## config.mk

```make
export PLATFORM = asap7
export DESIGN_NAME = alu_operand_sequencer
export DESIGN_NICKNAME = d
export VERILOG_FILES = /design/src/rtl/alu_operand_sequencer.sv
export SDC_FILE = /design/constraint.sdc
export NUM_CORES = 1
export LEC_CHECK = 0
export BUFFER_PORTS_ARGS = -buffer_cell BUFx2_ASAP7_75t_R
export CAP_MARGIN = 15
export CORE_AREA = 1 1 10.6 10.8
export CORNER = BC
export DETAILED_ROUTE_END_ITERATION = 8
export DIE_AREA = 0 0 11.6 11.8
export GPL_ROUTABILITY_DRIVEN = 0
export GPL_TIMING_DRIVEN = 0
export PLACE_DENSITY = 0.74
export SYNTH_ARGS = -nofsm -noshare
export SYNTH_HDL_FRONTEND = slang
export SYNTH_SLANG_ARGS = --single-unit
```

## constraint.sdc

```tcl
# times in ps, capacitances in fF
create_clock -name clk -period 310 [get_ports clk]
set_input_delay 46.5 -clock clk [delete_from_list [all_inputs] [get_ports clk]]
set_output_delay 46.5 -clock clk [all_outputs]
set_load 1 [all_outputs]
```

## src/rtl/alu_operand_sequencer.sv

```systemverilog
// alu_operand_sequencer
//   Front end for the mini ALU. It conditions two raw active-low push-buttons
//   and lets the user load op1, op2 and the mode bits one "next" press at a
//   time from a 4-bit switch bank. A "clear" press wipes the entry.
//
// Ports
//   clk          system clock, rising edge
//   rst          asynchronous active-high reset
//   sw[3:0]      raw switch value, sampled only when a next press is taken
//   key_next_n   raw "next" button, active-low, asynchronous to clk
//   key_clear_n  raw "clear" button, active-low, asynchronous to clk
//   op1[3:0]     registered first operand
//   op2[3:0]     registered second operand
//   operation    registered operation select (1 = shift, 0 = add/sub)
//   sign         registered sign/direction select
//   valid        high while all three fields are loaded (HOLD)
//   stage[1:0]   current entry state, for LEDs

// alu_operand_btn_cond
//   One button conditioner: synchroniser chain, debounce counter, and a
//   one-cycle registered pulse on each accepted press (debounced 1 -> 0).
//
// Ports
//   clk, rst     as above
//   key_n        raw active-low button
//   press        one-cycle pulse, the cycle after the debounced level falls
module alu_operand_btn_cond #(
    parameter int DEBOUNCE_CYCLES = 250000,
    parameter int SYNC_STAGES     = 2
) (
    input  logic clk,
    input  logic rst,
    input  logic key_n,
    output logic press
);

    localparam int CNT_W = (DEBOUNCE_CYCLES > 1) ? $clog2(DEBOUNCE_CYCLES) : 1;
    localparam logic [CNT_W-1:0] CNT_LAST = CNT_W'(DEBOUNCE_CYCLES - 1);

    logic [SYNC_STAGES-1:0] sync;
    logic                   synced;
    logic                   level;
    logic                   level_dly;
    logic [CNT_W-1:0]       cnt;

    assign synced = sync[SYNC_STAGES-1];

    // Released (high) is the reset level everywhere, so coming out of reset
    // never looks like a press.
    always_ff @(posedge clk or posedge rst) begin
        if (rst) begin
            sync      <= '1;
            level     <= 1'b1;
            level_dly <= 1'b1;
            cnt       <= '0;
            press     <= 1'b0;
        end else begin
            sync      <= {sync[SYNC_STAGES-2:0], key_n};
            level_dly <= level;
            press     <= level_dly & ~level;

            if (synced == level) begin
                cnt <= '0;
            end else if (cnt == CNT_LAST) begin
                level <= synced;
                cnt   <= '0;
            end else begin
                cnt <= cnt + 1'b1;
            end
        end
    end

endmodule

// Entry FSM
//   state     | meaning
//   LOAD_OP1  | waiting for next press to capture op1 from sw
//   LOAD_OP2  | waiting for next press to capture op2 from sw
//   LOAD_MODE | waiting for next press to capture operation=sw[1], sign=sw[0]
//   HOLD      | all fields loaded, valid high; next press restarts entry
module alu_operand_sequencer #(
    parameter int DEBOUNCE_CYCLES = 250000,
    parameter int SYNC_STAGES     = 2
) (
    input  logic       clk,
    input  logic       rst,
    input  logic [3:0] sw,
    input  logic       key_next_n,
    input  logic       key_clear_n,
    output logic [3:0] op1,
    output logic [3:0] op2,
    output logic       operation,
    output logic       sign,
    output logic       valid,
    output logic [1:0] stage
);

    typedef enum logic [1:0] {
        LOAD_OP1  = 2'd0,
        LOAD_OP2  = 2'd1,
        LOAD_MODE = 2'd2,
        HOLD      = 2'd3
    } state_t;

    state_t     state;
    state_t     state_n;
    logic [3:0] op1_n;
    logic [3:0] op2_n;
    logic       operation_n;
    logic       sign_n;
    logic       next_ev;
    logic       clear_ev;

    alu_operand_btn_cond #(
        .DEBOUNCE_CYCLES (DEBOUNCE_CYCLES),
        .SYNC_STAGES     (SYNC_STAGES)
    ) u_btn_next (
        .clk   (clk),
        .rst   (rst),
        .key_n (key_next_n),
        .press (next_ev)
    );

    alu_operand_btn_cond #(
        .DEBOUNCE_CYCLES (DEBOUNCE_CYCLES),
        .SYNC_STAGES     (SYNC_STAGES)
    ) u_btn_clear (
        .clk   (clk),
        .rst   (rst),
        .key_n (key_clear_n),
        .press (clear_ev)
    );

    always_ff @(posedge clk or posedge rst) begin
        if (rst) begin
            state     <= LOAD_OP1;
            op1       <= '0;
            op2       <= '0;
            operation <= 1'b0;
            sign      <= 1'b0;
            valid     <= 1'b0;
        end else begin
            state     <= state_n;
            op1       <= op1_n;
            op2       <= op2_n;
            operation <= operation_n;
            sign      <= sign_n;
            valid     <= (state_n == HOLD);
        end
    end

    // Clear takes priority; a next press in the same cycle is dropped.
    always_comb begin
        state_n     = state;
        op1_n       = op1;
        op2_n       = op2;
        operation_n = operation;
        sign_n      = sign;

        if (clear_ev) begin
            state_n     = LOAD_OP1;
            op1_n       = '0;
            op2_n       = '0;
            operation_n = 1'b0;
            sign_n      = 1'b0;
        end else if (next_ev) begin
            case (state)
                LOAD_OP1: begin
                    op1_n   = sw;
                    state_n = LOAD_OP2;
                end
                LOAD_OP2: begin
                    op2_n   = sw;
                    state_n = LOAD_MODE;
                end
                LOAD_MODE: begin
                    operation_n = sw[1];
                    sign_n      = sw[0];
                    state_n     = HOLD;
                end
                default: begin
                    state_n = LOAD_OP1;
                end
            endcase
        end
    end

    assign stage = state;

endmodule

```

==> reports/results.ini, run 1 <==
[run_status]
outcome = finished, final reports clean

[clock_tree]
cts_root_buffer = BUFx2
cts.clk_slew.worst_paths_ps = 22
cts_tree = built
numCtsBuffers = 9
insertion_delay_ps = 44
htreeDepth = 3
clock_sinks = 59
cts-resized-gates = 0
cts_max_path_buffers = 2

[worst_setup_path]
r2r_slack_ps = 94
cp-start-kind = register
path_class = reg2reg
crit-reg2reg-launch = u_btn_clear.cnt[0]$_DFF_PP0_
cp_max_fo = 8
r2r-end = u_btn_clear.cnt[14]$_DFF_PP0_
worstPathArrival_ps = 247
required_ps = 341
reg2reg_depth = 5
worstSetupEndpointType = register

[sta]
worstMarginPinSlew_ps = 107
setup-tns-final_ps = 0
setup_slack_ps = 94.0
hold_viol = 0
fin_crit_sh = 0.697
skew_ps = 3.77
slew_viol_final = 0
finalCriticalPeriod_ps = 216
maxSlewHeadroom = 0.665
rsz0062_at_grt = no
clock.fmax_ghz = 4.63
setup_violations = 0

[routing]
wl_m4_um = 45
wl_m3_um = 305
vias = 2560
wl_um = 614
dr.first_iter.drc_count = 60
drt-wirelength-per-cell_um = 1.45
dr.pass1.iters = 4
routedLengthm2_um = 252
drcViolationCount = 0
viasPerCell = 6.07
postRouteAntennaNets = 0

[logic_synthesis]
netlist_instances = 253
yosys_register_bits = 59
ys.flop_type = DFFASRHQNx1
synth.top_cell.area_share = 0.552
async_flop_share = 1.00
ys_warn_count = 1
avgSynthCellArea_um2 = 0.160
yosys.area.top_type = DFFASRHQNx1
ys_types = 23
synth_area_leaders = DFFASRHQNx1 (55%), NAND2x1 (6.0%), AND3x1 (4.7%), OA211x2 (4.0%), OR3x1 (3.9%)
seq_area_frac_synth = 0.552
synth_area_um2 = 40.5

[placed_design]
dpl.hpwl_um = 440
port_buffers = 20
place_inst = 404
dp_worst_setup_slack_ps = 100
placed_cell_area_um2 = 46.9

[pwr]
combPwrFrac = 0.070
switchingPower_mw = 0.129
power_density_nw_per_um2 = 8290
clock_power_share = 0.508
p_int_mw = 0.274
pwr-share-seq = 0.422
vdd_drop_max_mv = 2.51
swShare = 0.320
leakagePower_nw = 20.9

[floorplan]
dieArea_um2 = 137
fp.dieH_um = 11.8
io_pins = 21
core_area_um2 = 92.9
die_x_um = 11.6
initial_utilization = 0.436
std_cell_rows = 36

[worst_hold_path]
whs_path_depth = 2
worstHoldStart = key_clear_n
hold_class = in2reg
hold_end = u_btn_clear.sync[0]$_DFF_PP1_

[layout]
layout.nets = 353
antennaDiodeCount = 0
drive_above_1_share = 0.286
nFillCells = 483
fin_util = 0.524
finalNonFillerCells = 422
area_growth_pct = 20.0
finalInstanceArea_um2 = 48.6

[grt]
gr-usage-all-layers = 0.0587
grt_max_degree = 32
overflow = 0
grt_first_pass_wirelength_mm = 1.06
grt_pass1_vias = 2351

[run]
max-cap-violations = 0

==> critical path: stages, from the launching register on <==
cell	delay, ps
DFFASRHQNx1	59
OR5x1	49
OR4x1	29
BUFx2	22
XOR2x2	28
AND2x2	14
==> metrics by stage <==
stage	power, mW	hold WS, ps
after detailed placement	0.203	31.5
after floorplan	0.197	30.8
final	0.403	10.7
after global routing	0.418	7.29
after CTS	0.405	9.48
after global placement	0.201	31.3
==> registers in the layout, summed over array words and instances (netlist names) <==
register / count
u_btn_clear.cnt: 18
u_btn_next.level: 1
u_btn_next.sync: 2
u_btn_next.cnt: 18
stage: 2
u_btn_clear.level_dly: 1
u_btn_clear.level: 1
op1: 4
operation: 1
u_btn_next.press: 1
u_btn_clear.press: 1
sign: 1
u_btn_clear.sync: 2
valid: 1
u_btn_next.level_dly: 1
op2: 4
==> worst max-delay path by stage <==
stage | startpoint | endpoint | slack (ps) | cells after the start
floorplan | rst | u_btn_clear.level$_DFFE_PP1P_ | 99 | 1
global placement | rst | u_btn_clear.sync[0]$_DFF_PP1_ | 50 | 2
detailed placement | u_btn_clear.cnt[0]$_DFF_PP0_ | u_btn_clear.cnt[14]$_DFF_PP0_ | 100 | 5
CTS | u_btn_clear.cnt[0]$_DFF_PP0_ | u_btn_clear.cnt[14]$_DFF_PP0_ | 96 | 5
global route | u_btn_clear.cnt[0]$_DFF_PP0_ | u_btn_clear.cnt[14]$_DFF_PP0_ | 89 | 5
finish | u_btn_clear.cnt[0]$_DFF_PP0_ | u_btn_clear.cnt[14]$_DFF_PP0_ | 94 | 5
==> synth_stat cells, types with 7 or more instances <==
cell and n:
AND2x2 11, AND3x1 22, BUFx2 9, DFFASRHQNx1 59
INVx1 27, NAND2x1 28, OA211x2 14, OAI21x1 12
OR2x2 7, OR3x1 18, OR4x1 12, XOR2x2 9
==> kinds of logic after synthesis <==
| group | Yosys count | share of synthesized area |
|---|---|---|
| and+or+nand+nor | 110 | 0.249 |
| DFF | 59 | 0.552 |
| AOI/OAI and AO/OA | 36 | 0.109 |
| buffers and inverters | 36 | 0.0453 |
| xor gates and xnor gates | 11 | 0.0435 |
| other | 1 | 0.00108 |
==> cell usage in the layout, fill, tap and decap left out, types with 3 or more instances in the layout <==
cell         Yosys  layout
OAI21x1         12      12
OA31x2           3       3
INVx1           27      26
OA211x2         14      14
NAND2x1         28      28
XOR2x2           9       9
AND3x1          22      22
AND2x2          11      11
OR5x1            4       4
OR2x2            7       7
BUFx2            9      41
OR3x1           18      18
OR4x1           12      12
DFFASRHQNx1     59      59
NOR2x1           4       4
TIEHIx1          1      59
OA21x2           5       5
==> power by group through the flow <==
stage	combinational, mW	sequential (mW)	clock [mW]
after detailed placement	0.0276	0.176	0
after global routing	0.0303	0.171	0.217
after floorplan	0.0214	0.175	0
final	0.0283	0.170	0.205
after global placement	0.0255	0.176	0
after CTS	0.0282	0.170	0.207
==> what timing repair did <==
item | in CTS | in global routing
setup buffers | 0 | 0
hold endpoints to repair | 2 | 0
hold buffers | 2 | 0
==> area by class of cell <==
| type | count | area, um^2 | area share |
|---|---|---|---|
| Tie cell | 59 | 2.58 | 0.0531 |
| Sequential cell | 59 | 22.4 | 0.460 |
| Multi-Input combinational cell | 157 | 16.3 | 0.335 |
| Buffer | 9 | 0.656 | 0.0135 |
| Inverter | 27 | 1.20 | 0.0246 |
| Timing Repair Buffer | 23 | 1.92 | 0.0396 |
| Clock inverter | 3 | 0.233 | 0.00480 |
| Clock buffer | 13 | 1.31 | 0.0270 |
| Tap cell | 72 | 2.10 | 0.0432 |
==> metal layers <==
| layer | track usage | vias up | part of all wire |
|---|---|---|---|
| M7 | 0 | - | 0 |
| M6 | 0 | 0 | 0 |
| M5 | 0.0184 | 0 | 0.016 |
| M4 | 0.0166 | 14 | 0.073 |
| M3 | 0.116 | 110 | 0.50 |
| M2 | 0.138 | 1450 | 0.41 |
| M1 | - | 986 | - |
Power figures use the tool's default switching activity.
==> run 2: changes to the inputs <==
PLACE_DENSITY = 0.76   (was 0.74)
clock period = 192 ps   (was 310 ps; I/O delays follow)
==> reports/results.ini, run 2 (synthesis gave the netlist of run 1 again) <==
[run_status]
outcome = finished, violations left
failed_checks = setup timing

[pwr]
swShare = 0.314
pwr-share-seq = 0.407
combPwrFrac = 0.082
clock_power_share = 0.511
leakagePower_nw = 24.0
power_density_nw_per_um2 = 13200
p_int_mw = 0.457
switchingPower_mw = 0.209
vdd_drop_max_mv = 5.05
p_total_mw = 0.667

[floorplan]
die_x_um = 11.6
fp.dieH_um = 11.8
io_pins = 21
initial_utilization = 0.436
core_area_um2 = 92.9
dieArea_um2 = 137
std_cell_rows = 36

[grt]
gr-usage-all-layers = 0.0601
grt_max_degree = 60
grt_first_pass_wirelength_mm = 1.07
grt_pass1_vias = 2412
overflow = 0

[sta]
maxSlewHeadroom = 0.306
setup-tns-final_ps = -3.89
clock.fmax_ghz = 5.10
slew_viol_final = 0
setup_violations = 1
skew_ps = 4.33
fin_crit_sh = 1.02
worstMarginPinSlew_ps = 222
whs_ps = 3.98
setup_slack_ps = -3.89
rsz0062_at_grt = yes
finalCriticalPeriod_ps = 196
hold_viol = 0

[clock_tree]
clock_sinks = 59
htreeDepth = 3
cts_tree = built
cts_root_buffer = BUFx2
cts_max_path_buffers = 2
cts.clk_slew.worst_paths_ps = 23
numCtsBuffers = 9
insertion_delay_ps = 45

[placed_design]
port_buffers = 20
dp_worst_setup_slack_ps = -13.2
dpl.hpwl_um = 440

[worst_setup_path]
cp-start-kind = register
r2r-end = u_btn_clear.cnt[14]$_DFF_PP0_
crit_buf_inv = 1
cp_cell_sequence = OR5x1, OR4x1, BUFx6f, XOR2x2, AND2x2
critical-path-top-delay-family = simple AND/OR/NAND/NOR gates
worstPathArrival_ps = 227
max_stage_delay_ps = 47
crit-reg2reg-launch = u_btn_clear.cnt[3]$_DFF_PP0_
crit_slowest_cell = OR5x1
cp_max_fo = 8
r2r_slack_ps = -4
reg2reg_depth = 5
required_ps = 223
worstSetupEndpointType = register
path_class = reg2reg

[routing]
dr.pass1.iters = 3
wl_um = 644
postRouteAntennaNets = 0
drt-wirelength-per-cell_um = 1.45
drcViolationCount = 0
vias = 2650
dr.first_iter.drc_count = 118
viasPerCell = 5.96

[worst_hold_path]
worstHoldStart = sw[1]
hold_class = in2reg
hold_end = op1[1]$_DFFE_PP0P_
whs_path_depth = 2

[layout]
area_growth_pct = 24.8
top_regs = u_btn_clear.cnt: 18 flops, u_btn_next.cnt: 18 flops
drive_above_1_share = 0.332
mostFrequentLayoutCells = DFFASRHQNx1 (59), TIEHIx1 (59), BUFx2 (44), NAND2x1 (28), INVx1 (26)
layout.nets = 376
nFillCells = 490
antennaDiodeCount = 0

[run]
max-cap-violations = 0

-- run 2: per-stage QoR --
step / cell area, um^2 / util / cells
final: 50.5 / 0.544 / 445
after global routing: 50.5 / 0.544 / 445
after CTS: 49.6 / 0.534 / 435
after detailed placement: 46.6 / 0.502 / 403
after global placement: 46.6 / 0.502 / 403
after floorplan: 43.1 / - / 311
-- run 2: layout make-up --
cell class,count,area [um^2],area share
plain buffers,9,0.802,0.0159
inverters,27,1.20,0.0237
repair buffers,46,3.63,0.0718
clock inverters,3,0.219,0.00433
flip-flops and latches,59,22.4,0.442
tie cells,59,2.58,0.0511
well taps,72,2.10,0.0415
multi-input cells,157,16.3,0.322
clock buffers,13,1.37,0.0271
-- run 2: worst max-delay path by stage --
stage / startpoint / end / slack, ps / depth (start not counted)
after floorplan: u_btn_clear.cnt[0]$_DFF_PP0_ / u_btn_clear.cnt[14]$_DFF_PP0_ / -3 / 5
after global placement: u_btn_clear.cnt[0]$_DFF_PP0_ / u_btn_clear.cnt[14]$_DFF_PP0_ / -13 / 5
after detailed placement: u_btn_clear.cnt[0]$_DFF_PP0_ / u_btn_clear.cnt[14]$_DFF_PP0_ / -13 / 5
after CTS: u_btn_clear.cnt[0]$_DFF_PP0_ / u_btn_clear.cnt[14]$_DFF_PP0_ / -4 / 5
after global routing: u_btn_clear.cnt[3]$_DFF_PP0_ / u_btn_clear.cnt[14]$_DFF_PP0_ / -6 / 5
final: u_btn_clear.cnt[3]$_DFF_PP0_ / u_btn_clear.cnt[14]$_DFF_PP0_ / -4 / 5
-- run 2: what timing repair did --
action                     in CTS  in global routing
hold endpoints to repair        2                  6
pin swaps                       2                  8
setup buffers                  12                  7
hold buffers                    4                  3
setup endpoints to repair      12                  6
resized for setup               0                  4
-- run 2: metal layers --
layer  part of all wire  up-vias  GRT usage  wire length, um
M3                 0.51      122      0.120              330
M5                0.028        0     0.0282               18
M1                    -     1032          -                -
M2                 0.40     1481      0.135              256
M4                0.059       15     0.0131               38
M6                    0        0          0                0
M7                    0        -          0                0
-- run 2: power by group through the flow --
| stage | clock network [mW] | logic, mW | registers [mW] |
|---|---|---|---|
| after floorplan | 0 | 0.0345 | 0.283 |
| after global placement | 0 | 0.0411 | 0.284 |
| after detailed placement | 0 | 0.0415 | 0.284 |
| after CTS | 0.346 | 0.0528 | 0.271 |
| after global routing | 0.358 | 0.0582 | 0.271 |
| final | 0.341 | 0.0548 | 0.271 |
